This design was run with a modified .lib file in place of the original IHP SG13G2 PDK's. Gate delays, capacitances and power were changed (see the excerpt below), so these are not the results of the original IHP SG13G2. The PDK's .lef, .gds and wire RC files are unchanged.

**config.mk**
```make
export PLATFORM = ihp-sg13g2
export DESIGN_NAME = baud_gen_prog
export DESIGN_NICKNAME = d
export VERILOG_FILES = /design/src/rtl/baud_gen_pkg.sv /design/src/rtl/baud_tick_div.sv /design/src/rtl/baud_gen_prog.sv
export SDC_FILE = /design/constraint.sdc
export NUM_CORES = 1
export LEC_CHECK = 0
export BUFFER_PORTS_ARGS = -buffer_cell sg13g2_buf_2
export CAP_MARGIN = 20
export CORE_MARGIN = 20
export CORE_UTILIZATION = 40
export DETAILED_ROUTE_END_ITERATION = 6
export LIB_FILES = /design/modified/sg13g2_stdcell_typ_1p20V_25C.lib
export PLACE_DENSITY_LB_ADDON = 0.1
export SETUP_SLACK_MARGIN = 0.2
export SLEW_MARGIN = 20
export SYNTH_ARGS = -nofsm -noshare
export SYNTH_HDL_FRONTEND = slang
export SYNTH_HIERARCHICAL = 1
export SYNTH_SLANG_ARGS = --single-unit
```
**constraint.sdc**
```tcl
create_clock -name clk -period 1.55 [get_ports clk]
set_clock_uncertainty 0.15 [all_clocks]
set_input_delay 0.31 -clock clk [delete_from_list [all_inputs] [get_ports clk]]
set_output_delay 0.31 -clock clk [all_outputs]
set_load 0.05 [all_outputs]
```
**src/rtl/baud_gen_pkg.sv**
```systemverilog
// Shared types, constants and helpers for the programmable baud generator.
package baud_gen_pkg;

  // Width of the oversample slot index presented to uart_rx.
  localparam int unsigned OVS_IDX_W  = 4;
  localparam int unsigned CFG_DIV_W  = 20;
  localparam int unsigned CFG_FRAC_W = 4;

  // Divisor as written by the register block.
  typedef struct packed {
    logic [CFG_DIV_W-1:0]  div;
    logic [CFG_FRAC_W-1:0] frac;
  } baud_cfg_t;

  // Divisor reload handshake states.
  typedef enum logic [1:0] {
    StIdle,
    StPend,
    StDone
  } cfg_state_e;

  // Clocks per rx tick minus one for a given clock, baud rate and oversample factor.
  function automatic int unsigned default_div(input int unsigned freq,
                                              input int unsigned baud,
                                              input int unsigned ovs);
    return (freq / (baud * ovs)) - 1;
  endfunction

endpackage

```
**src/rtl/baud_tick_div.sv**
```systemverilog
// Loadable rx tick divider. Optional fractional stretch under BAUD_GEN_FRAC_EN.
module baud_tick_div #(
  parameter int unsigned      DIV_W   = 20,
  parameter int unsigned      FRAC_W  = 4,
  parameter logic [DIV_W-1:0] DIV_RST = '0
) (
  input  logic              clk,
  input  logic              rst,
  input  logic              enable,
  input  logic              load,
  input  logic [DIV_W-1:0]  load_div,
  input  logic [FRAC_W-1:0] load_frac,
  output logic              tick_now,
  output logic              tick
);
  import baud_gen_pkg::*;

  logic [DIV_W-1:0] cnt_q, cnt_d, div_q, div_d;
  logic             run_q, tick_q;
  logic             counting, at_end, stretch;

  // run_q delays counting by one clock so the first tick lands div+1 clocks after enable.
  assign counting = enable && run_q;
  assign at_end   = counting && (cnt_q == div_q);

`ifdef BAUD_GEN_FRAC_EN
  logic [FRAC_W-1:0] frac_q, frac_d, acc_q, acc_d;
  logic              stretch_q, stretch_d;

  assign stretch = stretch_q;

  // Accumulate the fraction at each tick; a carry holds the counter one extra clock.
  always_comb begin
    frac_d    = frac_q;
    acc_d     = acc_q;
    stretch_d = stretch_q;
    if (!enable) begin
      acc_d     = '0;
      stretch_d = 1'b0;
    end else if (at_end) begin
      if (stretch_q) begin
        stretch_d = 1'b0;
      end else begin
        {stretch_d, acc_d} = {1'b0, acc_q} + {1'b0, frac_q};
      end
    end
    if (load) begin
      frac_d    = load_frac;
      acc_d     = '0;
      stretch_d = 1'b0;
    end
  end

  // Fractional state registers.
  always_ff @(posedge clk) begin
    if (rst) begin
      frac_q    <= '0;
      acc_q     <= '0;
      stretch_q <= 1'b0;
    end else begin
      frac_q    <= frac_d;
      acc_q     <= acc_d;
      stretch_q <= stretch_d;
    end
  end
`else
  logic unused_frac;
  assign unused_frac = ^load_frac;
  assign stretch     = 1'b0;
`endif

  assign tick_now = at_end && !stretch;

  // Counter next state; a stretched end-of-period simply holds the count.
  always_comb begin
    div_d = load ? load_div : div_q;
    cnt_d = cnt_q;
    if (!enable || tick_now) begin
      cnt_d = '0;
    end else if (counting && !at_end) begin
      cnt_d = cnt_q + {{(DIV_W-1){1'b0}}, 1'b1};
    end
  end

  // Counter, active divisor and registered tick.
  always_ff @(posedge clk) begin
    if (rst) begin
      run_q  <= 1'b0;
      cnt_q  <= '0;
      div_q  <= DIV_RST;
      tick_q <= 1'b0;
    end else begin
      run_q  <= enable;
      cnt_q  <= cnt_d;
      div_q  <= div_d;
      tick_q <= tick_now;
    end
  end

  assign tick = tick_q;

endmodule

```
**src/rtl/baud_gen_prog.sv**
```systemverilog
// Runtime-programmable baud tick generator: rx oversample tick, phase-locked tx bit tick,
// divisor reload via valid/ready. Optional fractional divisor: define BAUD_GEN_FRAC_EN.
module baud_gen_prog #(
  parameter int unsigned FREQUENCY  = 10000000,
  parameter int unsigned BAUD_RATE  = 115200,
  parameter int unsigned OVERSAMPLE = 8,
  parameter int unsigned DIV_W      = 20,
  parameter int unsigned FRAC_W     = 4
) (
  input  logic              clk,
  input  logic              rst,
  input  logic              enable,
  input  logic              cfg_valid,
  output logic              cfg_ready,
  input  logic [DIV_W-1:0]  cfg_div,
  input  logic [FRAC_W-1:0] cfg_frac,
  output logic              rx_bd_en,
  output logic              tx_bd_en,
  output logic [3:0]        rx_idx
);
  import baud_gen_pkg::*;

  localparam logic [DIV_W-1:0] DIV0 =
    DIV_W'(default_div(FREQUENCY, BAUD_RATE, OVERSAMPLE));
  localparam logic [OVS_IDX_W-1:0] IDX_LAST = OVS_IDX_W'(OVERSAMPLE - 1);

  cfg_state_e            state_q, state_d;
  logic                  ready_q, load, tick_now, tx_q, tx_d;
  logic [DIV_W-1:0]      sh_div_q;
  logic [FRAC_W-1:0]     sh_frac_q;
  logic [OVS_IDX_W-1:0]  idx_q, idx_d;

  baud_tick_div #(
    .DIV_W   (DIV_W),
    .FRAC_W  (FRAC_W),
    .DIV_RST (DIV0)
  ) u_div (
    .clk       (clk),
    .rst       (rst),
    .enable    (enable),
    .load      (load),
    .load_div  (sh_div_q),
    .load_frac (sh_frac_q),
    .tick_now  (tick_now),
    .tick      (rx_bd_en)
  );

  // Handshake: a pending divisor loads on the next tick edge, or at once while disabled.
  always_comb begin
    state_d = state_q;
    load    = 1'b0;
    unique case (state_q)
      StIdle: if (cfg_valid) state_d = StPend;
      StPend: begin
        if (!enable || tick_now) begin
          load    = 1'b1;
          state_d = StDone;
        end
      end
      StDone:  state_d = StIdle;
      default: state_d = StIdle;
    endcase
  end

  // Handshake state, shadow divisor and registered ready.
  always_ff @(posedge clk) begin
    if (rst) begin
      state_q   <= StIdle;
      ready_q   <= 1'b1;
      sh_div_q  <= '0;
      sh_frac_q <= '0;
    end else begin
      state_q <= state_d;
      ready_q <= (state_d == StIdle);
      if (state_q == StIdle && cfg_valid) begin
        sh_div_q  <= cfg_div;
        sh_frac_q <= cfg_frac;
      end
    end
  end

  // Oversample slot counter; tx tick rides on the rx tick that wraps the slot to 0.
  always_comb begin
    idx_d = idx_q;
    tx_d  = 1'b0;
    if (!enable) begin
      idx_d = '0;
    end else if (tick_now) begin
      if (idx_q == IDX_LAST) begin
        idx_d = '0;
        tx_d  = 1'b1;
      end else begin
        idx_d = idx_q + OVS_IDX_W'(1);
      end
    end
  end

  // Slot index and tx tick registers.
  always_ff @(posedge clk) begin
    if (rst) begin
      idx_q <= '0;
      tx_q  <= 1'b0;
    end else begin
      idx_q <= idx_d;
      tx_q  <= tx_d;
    end
  end

  assign cfg_ready = ready_q;
  assign tx_bd_en  = tx_q;
  assign rx_idx    = idx_q;

endmodule

```
**ihp-sg13g2_excerpts/config.mk**
```make
# From ihp-sg13g2/config.mk (excerpt)
# A value set with ?= is a default, which the design's own settings replace.
export DONT_USE_CELLS += \
sg13g2_lgcp_1 \
sg13g2_sighold \
sg13g2_slgcp_1 \
sg13g2_dfrbp_2
export MIN_ROUTING_LAYER    ?= Metal2
export MAX_ROUTING_LAYER    ?= Metal5
```
**ihp-sg13g2_excerpts/tech.lef**
```lef
# From ihp-sg13g2/lef/sg13g2_tech.lef (excerpt)
LAYER Metal2
  TYPE ROUTING ;
  DIRECTION VERTICAL ;
  PITCH 0.48 ;
  WIDTH 0.20 ;
END Metal2
LAYER Metal3
  TYPE ROUTING ;
  DIRECTION HORIZONTAL ;
  PITCH 0.42 ;
  WIDTH 0.20 ;
END Metal3
LAYER Metal4
  TYPE ROUTING ;
  DIRECTION VERTICAL ;
  PITCH 0.48 ;
  WIDTH 0.20 ;
END Metal4
LAYER Metal5
  TYPE ROUTING ;
  DIRECTION HORIZONTAL ;
  PITCH 0.42 ;
  WIDTH 0.20 ;
END Metal5
# From ihp-sg13g2/lef/sg13g2_stdcell.lef (excerpt)
SITE CoreSite
  CLASS CORE ;
  SIZE 0.48 BY 3.78 ;
END CoreSite
```
**ihp-sg13g2_excerpts/setRC.tcl**
```tcl
# From ihp-sg13g2/setRC.tcl (excerpt)
# Resistance in kohm and capacitance in pF, per um of wire. Final timing uses extracted values instead.
set_layer_rc -layer Metal2 -resistance 2.53519E-03 -capacitance 1.69121E-04
set_layer_rc -layer Metal3 -resistance 1.54329E-03 -capacitance 1.82832E-04
set_layer_rc -layer Metal4 -resistance 6.31424E-04 -capacitance 1.66454E-04
set_layer_rc -layer Metal5 -resistance 6.84051E-04 -capacitance 8.57431E-05
set_wire_rc -signal -resistance 2.07259E-03 -capacitance 1.73072E-04
set_wire_rc -clock -resistance 2.48603E-03 -capacitance 1.44812E-04
```
**ihp-sg13g2_excerpts/modified/cells.lib**
```liberty
/* Modified .lib (not the original IHP SG13G2 values) */
/* Excerpt of the modified library that the flow read. It holds, for a selection of cell families,
   the type with the most total area after synthesis of run 1. It also covers part of the worst
   setup path after synthesis of run 1. Some of that path's arcs have their delay table, with only
   the index points near the path's slews and loads. The other tables are samples, cut to their
   first index points. Everything else is left out. */
/* /design/modified/sg13g2_stdcell_typ_1p20V_25C.lib (modified) */
library (sg13g2_stdcell_typ_1p20V_25C) {
  delay_model : table_lookup;
  capacitive_load_unit (1,pf);
  leakage_power_unit : "1pW";
  time_unit : "1ns";
  voltage_unit : "1V";
  nom_voltage : 1.2;
  power_lut_template (POWER_7x7ds1) {
    variable_1 : input_transition_time;
    variable_2 : total_output_net_capacitance;
  }
  lu_table_template (TIMING_DELAY_7x7ds1) {
    variable_1 : input_net_transition;
    variable_2 : total_output_net_capacitance;
  }
  power_lut_template (passive_POWER_7x1ds1) {
    variable_1 : input_transition_time;
  }
  cell (sg13g2_a21oi_1) {
    area : 9.072;
    pin (Y) {
      direction : "output";
      function : "!((A1*A2)+B1)";
      timing () {
        related_pin : "A1";
        timing_sense : negative_unate;
        timing_type : combinational;
        cell_rise (TIMING_DELAY_7x7ds1) {
          index_1 ("0.0186, 0.0966");
          index_2 ("0.001, 0.0234");
          values ( \
            "0.0403428, 0.153685", \
            "0.0624771, 0.181599" \
          );
        }
      }
    }
    pin (A1) {
      direction : "input";
      capacitance : 0.00415921;
      rise_capacitance : 0.00412057;
      fall_capacitance : 0.00419785;
    }
    pin (A2) {
      direction : "input";
      capacitance : 0.0042083;
      rise_capacitance : 0.00427223;
      fall_capacitance : 0.00414436;
    }
    pin (B1) {
      direction : "input";
      capacitance : 0.00397204;
      rise_capacitance : 0.00406934;
      fall_capacitance : 0.00387475;
    }
  }
  cell (sg13g2_a221oi_1) {
    area : 14.5152;
    cell_leakage_power : 118.392;
    pin (Y) {
      direction : "output";
      function : "!((A1*A2)+(B1*B2)+C1)";
    }
    pin (A1) {
      direction : "input";
      capacitance : 0.00409384;
      rise_capacitance : 0.00405892;
      fall_capacitance : 0.00412875;
    }
    pin (A2) {
      direction : "input";
      capacitance : 0.00414341;
      rise_capacitance : 0.00421005;
      fall_capacitance : 0.00407678;
    }
    pin (B1) {
      direction : "input";
      capacitance : 0.00403585;
      rise_capacitance : 0.00402437;
      fall_capacitance : 0.00404733;
    }
    pin (B2) {
      direction : "input";
      capacitance : 0.00416841;
      rise_capacitance : 0.00425764;
      fall_capacitance : 0.0040792;
    }
    pin (C1) {
      direction : "input";
      capacitance : 0.00394114;
      rise_capacitance : 0.00404805;
      fall_capacitance : 0.00383423;
    }
  }
  cell (sg13g2_and2_1) {
    area : 9.072;
    pin (X) {
      direction : "output";
      function : "(A*B)";
      timing () {
        related_pin : "A";
        timing_sense : positive_unate;
        timing_type : combinational;
        cell_rise (TIMING_DELAY_7x7ds1) {
          index_1 ("0.0186, 0.0966");
          index_2 ("0.001, 0.0234");
          values ( \
            "0.0371266, 0.0756459", \
            "0.0551528, 0.0942172" \
          );
        }
      }
    }
    pin (A) {
      direction : "input";
      capacitance : 0.00244086;
      rise_capacitance : 0.0024426;
      fall_capacitance : 0.00243911;
    }
    pin (B) {
      direction : "input";
      capacitance : 0.00243468;
      rise_capacitance : 0.00248592;
      fall_capacitance : 0.00238343;
    }
  }
  cell (sg13g2_and4_1) {
    area : 14.5152;
    cell_leakage_power : 168.619;
    pin (X) {
      direction : "output";
      function : "(A*B*C*D)";
    }
    pin (A) {
      direction : "input";
      capacitance : 0.00227498;
      rise_capacitance : 0.00226214;
      fall_capacitance : 0.00228781;
    }
    pin (B) {
      direction : "input";
      capacitance : 0.00239596;
      rise_capacitance : 0.00242905;
      fall_capacitance : 0.00236286;
    }
    pin (C) {
      direction : "input";
      capacitance : 0.00239154;
      rise_capacitance : 0.00243357;
      fall_capacitance : 0.00234951;
    }
    pin (D) {
      direction : "input";
      capacitance : 0.00239918;
      rise_capacitance : 0.00245028;
      fall_capacitance : 0.00234808;
    }
  }
  cell (sg13g2_buf_1) {
    area : 7.2576;
    pin (X) {
      direction : "output";
      function : "A";
      timing () {
        related_pin : "A";
        timing_sense : positive_unate;
        timing_type : combinational;
        cell_rise (TIMING_DELAY_7x7ds1) {
          index_1 ("0.0186, 0.0966, 0.174, 0.3294");
          index_2 ("0.0234, 0.039, 0.0648");
          values ( \
            "0.0761079, 0.104868, 0.152341", \
            "0.0984905, 0.127298, 0.174695", \
            "0.112714, 0.141466, 0.188944", \
            "0.133785, 0.162483, 0.209746" \
          );
        }
      }
    }
    pin (A) {
      direction : "input";
      capacitance : 0.0026029;
      rise_capacitance : 0.00263664;
      fall_capacitance : 0.00256916;
    }
  }
  cell (sg13g2_buf_16) {
    area : 45.36;
    cell_leakage_power : 1246.85;
    pin (X) {
      direction : "output";
      function : "A";
    }
    pin (A) {
      direction : "input";
      capacitance : 0.0196074;
      rise_capacitance : 0.0199362;
      fall_capacitance : 0.0192786;
    }
  }
  cell (sg13g2_dfrbpq_1) {
    area : 48.9888;
    cell_leakage_power : 321.625;
    pin (Q) {
      direction : "output";
      function : "IQ";
      timing () {
        related_pin : "CLK";
        timing_sense : non_unate;
        timing_type : rising_edge;
        cell_rise (TIMING_DELAY_7x7ds1) {
          index_1 ("0.0186, 0.0966");
          index_2 ("0.001, 0.0234, 0.039");
          values ( \
            "0.0875347, 0.124071, 0.148328", \
            "0.108574, 0.145433, 0.169755" \
          );
        }
      }
    }
    pin (CLK) {
      direction : "input";
      capacitance : 0.00288047;
      rise_capacitance : 0.00308812;
      fall_capacitance : 0.0026382;
      internal_power () {
        rise_power (passive_POWER_7x1ds1) {
          index_1 ("0.0186, 0.0966, 0.174");
          values ( \
            "0.0086165, 0.00831519, 0.00833578" \
          );
        }
      }
    }
    pin (D) {
      direction : "input";
      capacitance : 0.0014764;
      rise_capacitance : 0.00146591;
      fall_capacitance : 0.00148691;
    }
    pin (RESET_B) {
      direction : "input";
      capacitance : 0.00529013;
      rise_capacitance : 0.00530045;
      fall_capacitance : 0.00528152;
    }
    ff (IQ,IQN) {
      clear : "RESET_B'";
      clocked_on : "CLK";
      next_state : "D";
    }
  }
  cell (sg13g2_inv_1) {
    area : 5.4432;
    cell_leakage_power : 37.1719;
    pin (Y) {
      direction : "output";
      function : "!(A)";
      timing () {
        related_pin : "A";
        timing_sense : negative_unate;
        timing_type : combinational;
        cell_rise (TIMING_DELAY_7x7ds1) {
          index_1 ("0.0186, 0.0966");
          index_2 ("0.001, 0.0234");
          values ( \
            "0.0119275, 0.0492402", \
            "0.0231034, 0.0738798" \
          );
        }
      }
    }
    pin (A) {
      direction : "input";
      capacitance : 0.00355564;
      rise_capacitance : 0.00361981;
      fall_capacitance : 0.00349148;
    }
  }
  cell (sg13g2_mux2_1) {
    area : 18.144;
    cell_leakage_power : 261.119;
    pin (X) {
      direction : "output";
      function : "(!S*A0)+(S*A1)";
      timing () {
        related_pin : "A0";
        timing_sense : positive_unate;
        timing_type : combinational;
        cell_rise (TIMING_DELAY_7x7ds1) {
          index_1 ("0.0186, 0.0966, 0.174");
          index_2 ("0.001, 0.0234, 0.039");
          values ( \
            "0.0482127, 0.0913093, 0.118398", \
            "0.0698852, 0.113185, 0.140333", \
            "0.0846331, 0.128478, 0.155713" \
          );
        }
      }
      internal_power () {
        related_pin : "S";
        rise_power (POWER_7x7ds1) {
          index_1 ("0.0186, 0.0966, 0.174");
          index_2 ("0.001, 0.0234");
          values ( \
            "0.00680758, 0.00709303", \
            "0.00673907, 0.00701005", \
            "0.00671567, 0.00693355" \
          );
        }
      }
    }
    pin (A0) {
      direction : "input";
      capacitance : 0.00397619;
      rise_capacitance : 0.0040369;
      fall_capacitance : 0.00391545;
    }
    pin (A1) {
      direction : "input";
      capacitance : 0.00412499;
      rise_capacitance : 0.00418547;
      fall_capacitance : 0.00406452;
    }
    pin (S) {
      direction : "input";
      capacitance : 0.00722194;
      rise_capacitance : 0.00728812;
      fall_capacitance : 0.00715576;
    }
  }
  cell (sg13g2_nand2_1) {
    area : 7.2576;
    cell_leakage_power : 48.7474;
    pin (Y) {
      direction : "output";
      function : "!(A*B)";
      timing () {
        related_pin : "A";
        timing_sense : negative_unate;
        timing_type : combinational;
        cell_fall (TIMING_DELAY_7x7ds1) {
          index_1 ("0.0186, 0.0966");
          index_2 ("0.001, 0.0234");
          values ( \
            "0.0223105, 0.0918651", \
            "0.0391691, 0.122543" \
          );
        }
      }
      timing () {
        related_pin : "B";
        timing_sense : negative_unate;
        timing_type : combinational;
        cell_fall (TIMING_DELAY_7x7ds1) {
          index_1 ("0.0966, 0.174");
          index_2 ("0.001, 0.0234");
          values ( \
            "0.0441739, 0.122144", \
            "0.0547387, 0.145306" \
          );
        }
      }
    }
    pin (A) {
      direction : "input";
      capacitance : 0.00334768;
      rise_capacitance : 0.00339606;
      fall_capacitance : 0.0032993;
    }
    pin (B) {
      direction : "input";
      capacitance : 0.00345462;
      rise_capacitance : 0.00359139;
      fall_capacitance : 0.00331783;
    }
  }
  cell (sg13g2_nor2b_1) {
    area : 9.072;
    cell_leakage_power : 83.3651;
    pin (Y) {
      direction : "output";
      function : "!(A+!B_N)";
      internal_power () {
        related_pin : "B_N";
        rise_power (POWER_7x7ds1) {
          index_1 ("0.0186, 0.0966, 0.174");
          index_2 ("0.001, 0.0234");
          values ( \
            "0.00327438, 0.0033999", \
            "0.00319961, 0.00336028", \
            "0.00317459, 0.00332216" \
          );
        }
      }
    }
    pin (A) {
      direction : "input";
      capacitance : 0.00304042;
      rise_capacitance : 0.00311728;
      fall_capacitance : 0.00296356;
    }
    pin (B_N) {
      direction : "input";
      capacitance : 0.00235657;
      rise_capacitance : 0.00238798;
      fall_capacitance : 0.00232517;
    }
  }
  cell (sg13g2_nor3_2) {
    area : 16.3296;
    pin (Y) {
      direction : "output";
      function : "!(A+B+C)";
      timing () {
        related_pin : "B";
        timing_sense : negative_unate;
        timing_type : combinational;
        cell_rise (TIMING_DELAY_7x7ds1) {
          index_1 ("0.0186, 0.0966");
          index_2 ("0.001, 0.0468, 0.078");
          values ( \
            "0.0575808, 0.239762, 0.361914", \
            "0.0794268, 0.265654, 0.388289" \
          );
        }
      }
    }
    pin (A) {
      direction : "input";
      capacitance : 0.00599008;
      rise_capacitance : 0.00592167;
      fall_capacitance : 0.00605849;
    }
    pin (B) {
      direction : "input";
      capacitance : 0.00598187;
      rise_capacitance : 0.00598016;
      fall_capacitance : 0.00598358;
    }
    pin (C) {
      direction : "input";
      capacitance : 0.00579472;
      rise_capacitance : 0.00597288;
      fall_capacitance : 0.00561656;
    }
  }
  cell (sg13g2_o21ai_1) {
    area : 9.072;
    cell_leakage_power : 70.9184;
    pin (Y) {
      direction : "output";
      function : "!((A1+A2)*B1)";
      timing () {
        related_pin : "A1";
        timing_sense : negative_unate;
        timing_type : combinational;
        cell_rise (TIMING_DELAY_7x7ds1) {
          index_1 ("0.0186, 0.0966");
          index_2 ("0.001, 0.0234, 0.039");
          values ( \
            "0.0601573, 0.201264, 0.297886", \
            "0.0858135, 0.230429, 0.327305" \
          );
        }
      }
    }
    pin (A1) {
      direction : "input";
      capacitance : 0.00438302;
      rise_capacitance : 0.00450343;
      fall_capacitance : 0.0042626;
    }
    pin (A2) {
      direction : "input";
      capacitance : 0.00434278;
      rise_capacitance : 0.0045858;
      fall_capacitance : 0.00409976;
    }
    pin (B1) {
      direction : "input";
      capacitance : 0.00417252;
      rise_capacitance : 0.00428951;
      fall_capacitance : 0.00405553;
    }
  }
  cell (sg13g2_or3_1) {
    area : 12.7008;
    cell_leakage_power : 113.388;
    pin (X) {
      direction : "output";
      function : "(A+B+C)";
      timing () {
        related_pin : "A";
        timing_sense : positive_unate;
        timing_type : combinational;
        cell_rise (TIMING_DELAY_7x7ds1) {
          index_1 ("0.0186, 0.0966, 0.174");
          index_2 ("0.001, 0.0234, 0.039");
          values ( \
            "0.0490629, 0.10047, 0.133689", \
            "0.0801359, 0.131843, 0.165032", \
            "0.101262, 0.153798, 0.186958" \
          );
        }
      }
    }
    pin (A) {
      direction : "input";
      capacitance : 0.00290554;
      rise_capacitance : 0.00291739;
      fall_capacitance : 0.0028937;
    }
    pin (B) {
      direction : "input";
      capacitance : 0.00283095;
      rise_capacitance : 0.00287211;
      fall_capacitance : 0.00278979;
    }
    pin (C) {
      direction : "input";
      capacitance : 0.00269145;
      rise_capacitance : 0.00279932;
      fall_capacitance : 0.00258359;
    }
  }
  cell (sg13g2_tiehi) {
    area : 7.2576;
    cell_leakage_power : 63.8727;
    pin (L_HI) {
      direction : "output";
      function : "1";
    }
  }
  cell (sg13g2_xnor2_1) {
    area : 14.5152;
    cell_leakage_power : 210.348;
    pin (Y) {
      direction : "output";
      function : "!(A^B)";
      timing () {
        related_pin : "A";
        timing_sense : non_unate;
        timing_type : combinational;
        cell_rise (TIMING_DELAY_7x7ds1) {
          index_1 ("0.0186, 0.0966, 0.174");
          index_2 ("0.001, 0.0234, 0.039");
          values ( \
            "0.0456927, 0.156589, 0.232131", \
            "0.0688278, 0.18361, 0.259458", \
            "0.0831996, 0.206948, 0.283452" \
          );
        }
      }
    }
    pin (A) {
      direction : "input";
      capacitance : 0.00607153;
      rise_capacitance : 0.00610738;
      fall_capacitance : 0.00603569;
    }
    pin (B) {
      direction : "input";
      capacitance : 0.00549537;
      rise_capacitance : 0.00551838;
      fall_capacitance : 0.00547237;
    }
  }
}
```
# results with the modified .lib
[Cells and area after synthesis of run 1, for the excerpt's cell types]
Instances and area
  dfrbpq_1: count 74, area of all instances 3625.2 sq um
  nor2b_1: count 49, area of all instances 444.5 sq um
  mux2_1: count 20, area of all instances 362.9 sq um
  a221oi_1: count 20, area of all instances 290.3 sq um
  xnor2_1: count 20, area of all instances 290.3 sq um
  nand2_1: count 38, area of all instances 275.8 sq um
  a21oi_1: count 19, area of all instances 172.4 sq um
  or3_1: count 11, area of all instances 139.7 sq um
  buf_16: count 3, area of all instances 136.1 sq um
  o21ai_1: count 13, area of all instances 117.9 sq um
  and4_1: count 5, area of all instances 72.6 sq um
  buf_1: count 9, area of all instances 65.3 sq um
  inv_1: count 8, area of all instances 43.5 sq um
  and2_1: count 3, area of all instances 27.2 sq um
  nor3_2: count 1, area of all instances 16.3 sq um
  tiehi: count 2, area of all instances 14.5 sq um
  other types (16): count 80, area of all instances 903.6 sq um
  all cells: count 375, area of all instances 6998.1 sq um

[Slew, load and delay along the worst setup path after synthesis of run 1]
Ideal clock, no wire load.
Start of the path
  path type: input port to flip-flop
  arrival at the input port: 0.3100 ns
Arc by arc
  nand2_1: arc A->Y, edges rise->fall, input transition 0.0000 ns, output load 0.0118 pF, arc delay 0.0503 ns
  nor3_2: arc B->Y, edges fall->rise, input transition 0.0582 ns, output load 0.0155 pF, arc delay 0.1270 ns
  buf_1: arc A->X, edges rise->rise, input transition 0.1199 ns, output load 0.0386 pF, arc delay 0.1309 ns
  and2_1: arc B->X, edges rise->rise, input transition 0.1092 ns, output load 0.0189 pF, arc delay 0.0902 ns
  nand2b_1: arc A_N->Y, edges rise->rise, input transition 0.0496 ns, output load 0.0066 pF, arc delay 0.0604 ns
  and2_1: arc A->X, edges rise->rise, input transition 0.0296 ns, output load 0.0130 pF, arc delay 0.0604 ns
  buf_1: arc A->X, edges rise->rise, input transition 0.0366 ns, output load 0.0342 pF, arc delay 0.1011 ns
  nand2_1: arc B->Y, edges rise->fall, input transition 0.0971 ns, output load 0.0042 pF, arc delay 0.0554 ns
  a21oi_1: arc A1->Y, edges fall->rise, input transition 0.0330 ns, output load 0.0015 pF, arc delay 0.0468 ns
End of the path
  arrival: 1.0324 ns
  required time: 1.3310 ns
  path slack: 0.2986 ns

# results with the modified .lib
==> results of run 1 <==
state kept, by name, indices dropped and copies added (netlist names):
signal,cells
state_q,2
tx_bd_en,1
u_div/tick,1
sh_div_q,20
cfg_ready,1
u_div/cnt_q,20
u_div/run_q,1
rx_idx,4
u_div/div_q,20
how the worst min path moves through the flow:
stage / depth (start not counted) / slack, ns / from / to
finish: 1 / 0.007 / rx_idx[3] / rx_idx[3]
global route: 1 / 0.02 / rx_idx[3] / rx_idx[3]
CTS: 1 / 0.01 / rx_idx[3] / rx_idx[3]
detailed placement: 1 / 0.007 / rx_idx[3] / rx_idx[3]
global placement: 1 / 0.005 / rx_idx[3] / tx_bd_en
floorplan: 2 / 0.02 / sh_div_q[4] / u_div/div_q[4]
per-stage QoR:
stage / setup slack [ns] / hold slack [ns] / utilization (%) / instance area [um^2]
floorplan: 0.299 / 0.0190 / - / 7150
global placement: 0.268 / 0.00533 / 45.2 / 7250
detailed placement: 0.244 / 0.00690 / 45.2 / 7250
CTS: 0.227 / 0.0104 / 48.2 / 7730
global route: 0.202 / 0.0166 / 48.2 / 7740
finish: 0.313 / 0.00746 / 48.2 / 7740
layer usage:
metal	global-route usage (%)	share of wire, %
Metal2	12.4	51
Metal3	8.89	47
Metal4	0	1.8
Metal5	0	0
layout by cell type (no fill, tap or decap), drive strengths merged:
| cell | instances |
|---|---|
| buf | 87 |
| dfrbpq | 70 |
| tiehi | 70 |
| nor2b | 41 |
| nand2 | 38 |
| nand2b | 24 |
| xnor2 | 20 |
| a221oi | 20 |
| mux2 | 20 |
| a21oi | 19 |
| o21ai | 13 |
| nand4 | 11 |
| or3 | 11 |
| nand3 | 9 |
| inv | 8 |
| and4 | 5 |
| or2 | 5 |
| nor2 | 5 |
| and2 | 4 |
| xor2 | 3 |
| nand3b | 2 |
| and3 | 2 |
| nor3 | 2 |
| nor4 | 1 |
critical path, delay by kind of cell (launching register included):
family	cells	cell delay [ns]
xor+xnor	1	0.10
buf+inv	1	0.11
flops	1	0.13
simple gates	7	0.67
report_power, final:
part / internal [W] / switching [W] / total [W]
sequential: 0.00196 / 0.0000193 / 0.00198
combinational: 0.0000853 / 0.000114 / 0.000200
clock: 0.000742 / 0.000534 / 0.00128
what timing repair did:
action / CTS / global route
resized for setup: 0 / 4
setup buffers: 0 / 0
endpoints found under the setup margin: 0 / 28
layout make-up:
type	instances	area, um^2	share of cell area (%)
tie	70	508	6.56
inverter	8	43.5	0.563
timing repair buffer	60	495	6.40
clock buffer	27	483	6.24
multi-input combinational	255	2780	35.9
sequential	70	3430	44.3
==> results by group, run 1 <==
Status
  – Status: complete, but fails checks
  – Failing checks: fanout limit

Clock network
  – Number of buffers created by CTS: 17
  – Worst skew pair latency: 0.22 ns
  – Hold_buf cts: 0
  – Worst-path clk slew: 0.02 ns
  – CTS tree: built
  – Clk sink count: 70
  – Root Buffer: buf_4
  – Clock Path Buffers: 2
  – H-tree Lvls: 4

STA
  – Clock period minus worst slack: 1.24 ns
  – Final Slew Violations: 0
  – Final setup viols: 0
  – Max_slew headroom: 90.0%
  – Pins over their fanout limit: 1
  – Least-Margin Pin Slew: 0.251 ns
  – Setup tns final: 0 ns
  – RSZ-0062 raised after global routing: no
  – Max Clk Rate: 0.808 GHz
  – Endpoints failing hold: 0
  – Tcrit/Tclk final: 79.8%

Synth
  – Post-Synthesis Cells: 359
  – Mean area per synthesized cell: 18.5 um^2
  – Synth warn: 4
  – Synth Cell Area: 6650 um^2

Placed design
  – RD Place Congestion: 0.495
  – Placed cell count: 463
  – Port buffer count: 30
  – Detailed Place HPWL: 7.87 mm

Critical path
  – CP Cell Sequence: xnor2_1 -> nand4_1 -> nor4_2 -> and2_2 -> nand2b_1 -> and2_1 -> buf_1 -> nand2b_1 -> nand3_1
  – Worst Setup EP: u_div/div_q[0]
  – Setup crit end kind: flip-flop
  – Crit Path Max Fanout: 7
  – Max stage delay on crit path: 0.18 ns
  – Worst path most repeated cell: nand2b_1
  – R2R Path Start: u_div/cnt_q[0]
  – Worst Reg-to-Reg Cells: 9
  – CP Launch Point: u_div/cnt_q[0]
  – FF-to-FF setup slack: 0.31 ns
  – CP arrival: 1.24 ns
  – WP data required: 1.55 ns
  – R2R Path End: u_div/div_q[0]
  – Setup crit start kind: flip-flop
  – Critical path type: flip-flop to flip-flop
  – Critical path's slowest cell: nor4_2

Final layout
  – Area Growth Syn to Fin: 16.4%
  – Non-filler cells in the finished layout: 490
  – Fill count: 954
  – Ant diodes: 0
  – Share of cells above drive strength 1: 13.5%
  – Nets: 510

Route
  – Routed Antenna Nets: 0
  – Number of DRC markers in iteration 0: 130
  – Detail Route Metal4 WL: 191 um
  – Metal3 wire length: 4.90 mm
  – Metal2 Wirelength: 5.24 mm
  – DRT Wirelength: 10.3 mm
  – Vias: 2654
  – DR WL/cell: 21.1 um
  – Routed vias/inst: 5.42
  – DR DRC count: 0
  – First-pass detailed-route iteration total: 4

Die
  – Well-Tap Cells: 0
  – Die area: 28500 um^2
  – Core box area: 16000 um^2
  – Die height: 169 um
  – Die X-Extent: 169 um
  – Row count: 33
  – Ports: 35
  – Initial Utilization: 41.5%

Power and ir drop
  – Tot Pwr: 0.00345 W
  – PD cells: 446 nW/um^2
  – Worst vdd rail ir drop: 6060 uV
  – Leak Pwr: 574 nW

GRT
  – Wire length of the first global-routing pass: 16.9 mm
  – Initial antenna violation count: 0
  – All-Layer GR Usage: 5.23%
  – Largest net degree at the start of global routing: 17
  – Total grt overflow: 0
  – Vias in the first global route: 2780

Job
  – Max_cap viols: 0

Min path
  – HP Class: flip-flop to flip-flop
No activity file was read; power rests on OpenSTA's default activity.
==> run 2: changes to the inputs <==
- clock period: 1.55 -> 1.1 ns (I/O delays scaled with it)
# results with the modified .lib
==> results by group, run 2 (synthesis results as in run 1) <==
Route
  – Number of DRC markers in iteration 0: 124
  – DR WL/cell: 20.4 um
  – DR DRC count: 0
  – Routed Antenna Nets: 0
  – Detail Route Metal4 WL: 152 um
  – Vias: 2949
  – Metal2 Wirelength: 6.26 mm
  – First-pass detailed-route iteration total: 4
  – DRT Wirelength: 11.4 mm
  – Metal3 wire length: 5.03 mm
  – Routed vias/inst: 5.26

Power and ir drop
  – Tot Pwr: 0.00501 W
  – Worst vdd rail ir drop: 6680 uV
  – Leak Pwr: 524 nW
  – PD cells: 575 nW/um^2

STA
  – Clock period minus worst slack: 1.12 ns
  – Endpoints failing hold: 0
  – Max Clk Rate: 0.892 GHz
  – Least-Margin Pin Slew: 0.141 ns
  – Final setup viols: 12
  – Max_slew headroom: 94.4%
  – Tcrit/Tclk final: 102%
  – Final Slew Violations: 0
  – Setup tns final: -0.163 ns
  – RSZ-0062 raised after global routing: yes
  – Setup ws final: -0.0209 ns
  – Pins over their fanout limit: 1

GRT
  – Vias in the first global route: 3013
  – Total grt overflow: 0
  – Wire length of the first global-routing pass: 18.4 mm
  – Largest net degree at the start of global routing: 17
  – Initial antenna violation count: 0
  – All-Layer GR Usage: 5.72%

Job
  – Max_cap viols: 0

Critical path
  – R2R Path Start: u_div/div_q[7]
  – Setup crit end kind: flip-flop
  – Worst Setup EP: u_div/div_q[16]
  – CP arrival: 1.12 ns
  – Critical path type: flip-flop to flip-flop
  – Worst path most repeated cell: and2_2
  – Max stage delay on crit path: 0.15 ns
  – Critical path's slowest cell: nor4_2
  – R2R Path End: u_div/div_q[16]
  – Crit Path Max Fanout: 7
  – Setup crit start kind: flip-flop
  – FF-to-FF setup slack: -0.02 ns
  – CP Cell Sequence: xnor2_1 -> nand4_1 -> nor4_2 -> and2_2 -> nand2b_2 -> and2_2 -> buf_2 -> buf_8 -> nand2_2 -> a21oi_1
  – Worst Reg-to-Reg Cells: 10
  – WP data required: 1.10 ns
  – CP Launch Point: u_div/div_q[7]

Die
  – Row count: 33
  – Core box area: 16000 um^2
  – Initial Utilization: 41.5%
  – Die height: 169 um
  – Ports: 35
  – Die area: 28500 um^2
  – Well-Tap Cells: 0
  – Die X-Extent: 169 um

Final layout
  – Post-route cell area: 8720 um^2
  – Regs by FF count: sh_div_q x20, u_div/cnt_q x20, u_div/div_q x20
  – Most common cell after layout, fill and taps aside: tiehi
  – Share of cells above drive strength 1: 23.7%
  – Non-filler cells in the finished layout: 561
  – Ant diodes: 0
  – Area Growth Syn to Fin: 31.1%
  – Most frequent cells in the layout: 70 x tiehi, 59 x buf_1, 55 x buf_2
  – Nets: 576
  – Fill count: 898

Clock network
  – Clock Path Buffers: 2
  – Number of buffers created by CTS: 17
  – CTS tree: built
  – Worst skew pair latency: 0.22 ns
  – Root Buffer: buf_4
  – H-tree Lvls: 4
  – Clk sink count: 70
  – Worst-path clk slew: 0.02 ns

Placed design
  – RD Place Congestion: 0.490
  – Detailed Place HPWL: 8.32 mm
  – Dpl cell area: 7590 um^2
  – Port buffer count: 30
  – Placed cell count: 500
  – Pre-CTS WS: -0.0376 ns

Status
  – Failing checks: fanout limit, setup timing
  – Status: complete, but fails checks

Min path
  – HP Class: flip-flop to flip-flop
[run 2: critical path, delay by kind of cell, from the launching register on]
| kind | cells | cell delay (ns) |
|---|---|---|
| buf+inv | 2 | 0.11 |
| simple gates | 6 | 0.52 |
| xor+xnor | 1 | 0.11 |
| compound gates | 1 | 0.06 |
| flops | 1 | 0.10 |
[run 2: per-stage QoR]
stage	util, %	hold WS (ns)
6_report	54.3	0.0136
5_1_grt	54.3	0.000214
4_1_cts	52.5	0.00796
3_5_place_dp	47.3	0.00538
3_3_place_gp	47.3	0.00597
2_1_floorplan	-	0.0190
[run 2: metal layers]
| metal | vias to the layer above | GRT usage [%] | share of wire [%] |
|---|---|---|---|
| Metal1 | 1632 | - | - |
| Metal2 | 1283 | 14.2 | 55 |
| Metal3 | 34 | 9.05 | 44 |
| Metal4 | 0 | 0.225 | 1.3 |
| Metal5 | - | 0 | 0 |
[run 2: final cells by class]
type,instances,area [um^2],area share (%)
tie cells,70,508,5.83
flip-flops and latches,70,3460,39.7
multi-input cells,255,2860,32.8
repair buffers,126,1330,15.3
clock buffers,32,519,5.95
inverters,8,43.5,0.499
[run 2: worst min-delay path by stage]
stage	startpoint	end	slack, ns	cells past startpoint
after floorplan	sh_div_q[4]	u_div/div_q[4]	0.02	2
after global placement	rx_idx[3]	rx_idx[3]	0.006	1
after detailed placement	rx_idx[3]	rx_idx[3]	0.005	1
after CTS	cfg_div[19]	sh_div_q[19]	0.008	3
after global routing	cfg_div[6]	sh_div_q[6]	0.0002	3
final	rx_idx[3]	rx_idx[3]	0.01	1
[run 2: repair_timing]
action                     CTS  global route
resized for setup           43            21
setup buffers               13             8
pin swaps                   12            13
hold endpoints to repair     2             7
hold buffers                 1             7
setup endpoints to repair   48            45
[run 2: report_power, final]
part / switching [W] / internal (W) / total [W]
clock: 0.000790 / 0.00109 / 0.00188
combinational: 0.000178 / 0.000168 / 0.000346
sequential: 0.0000297 / 0.00276 / 0.00279
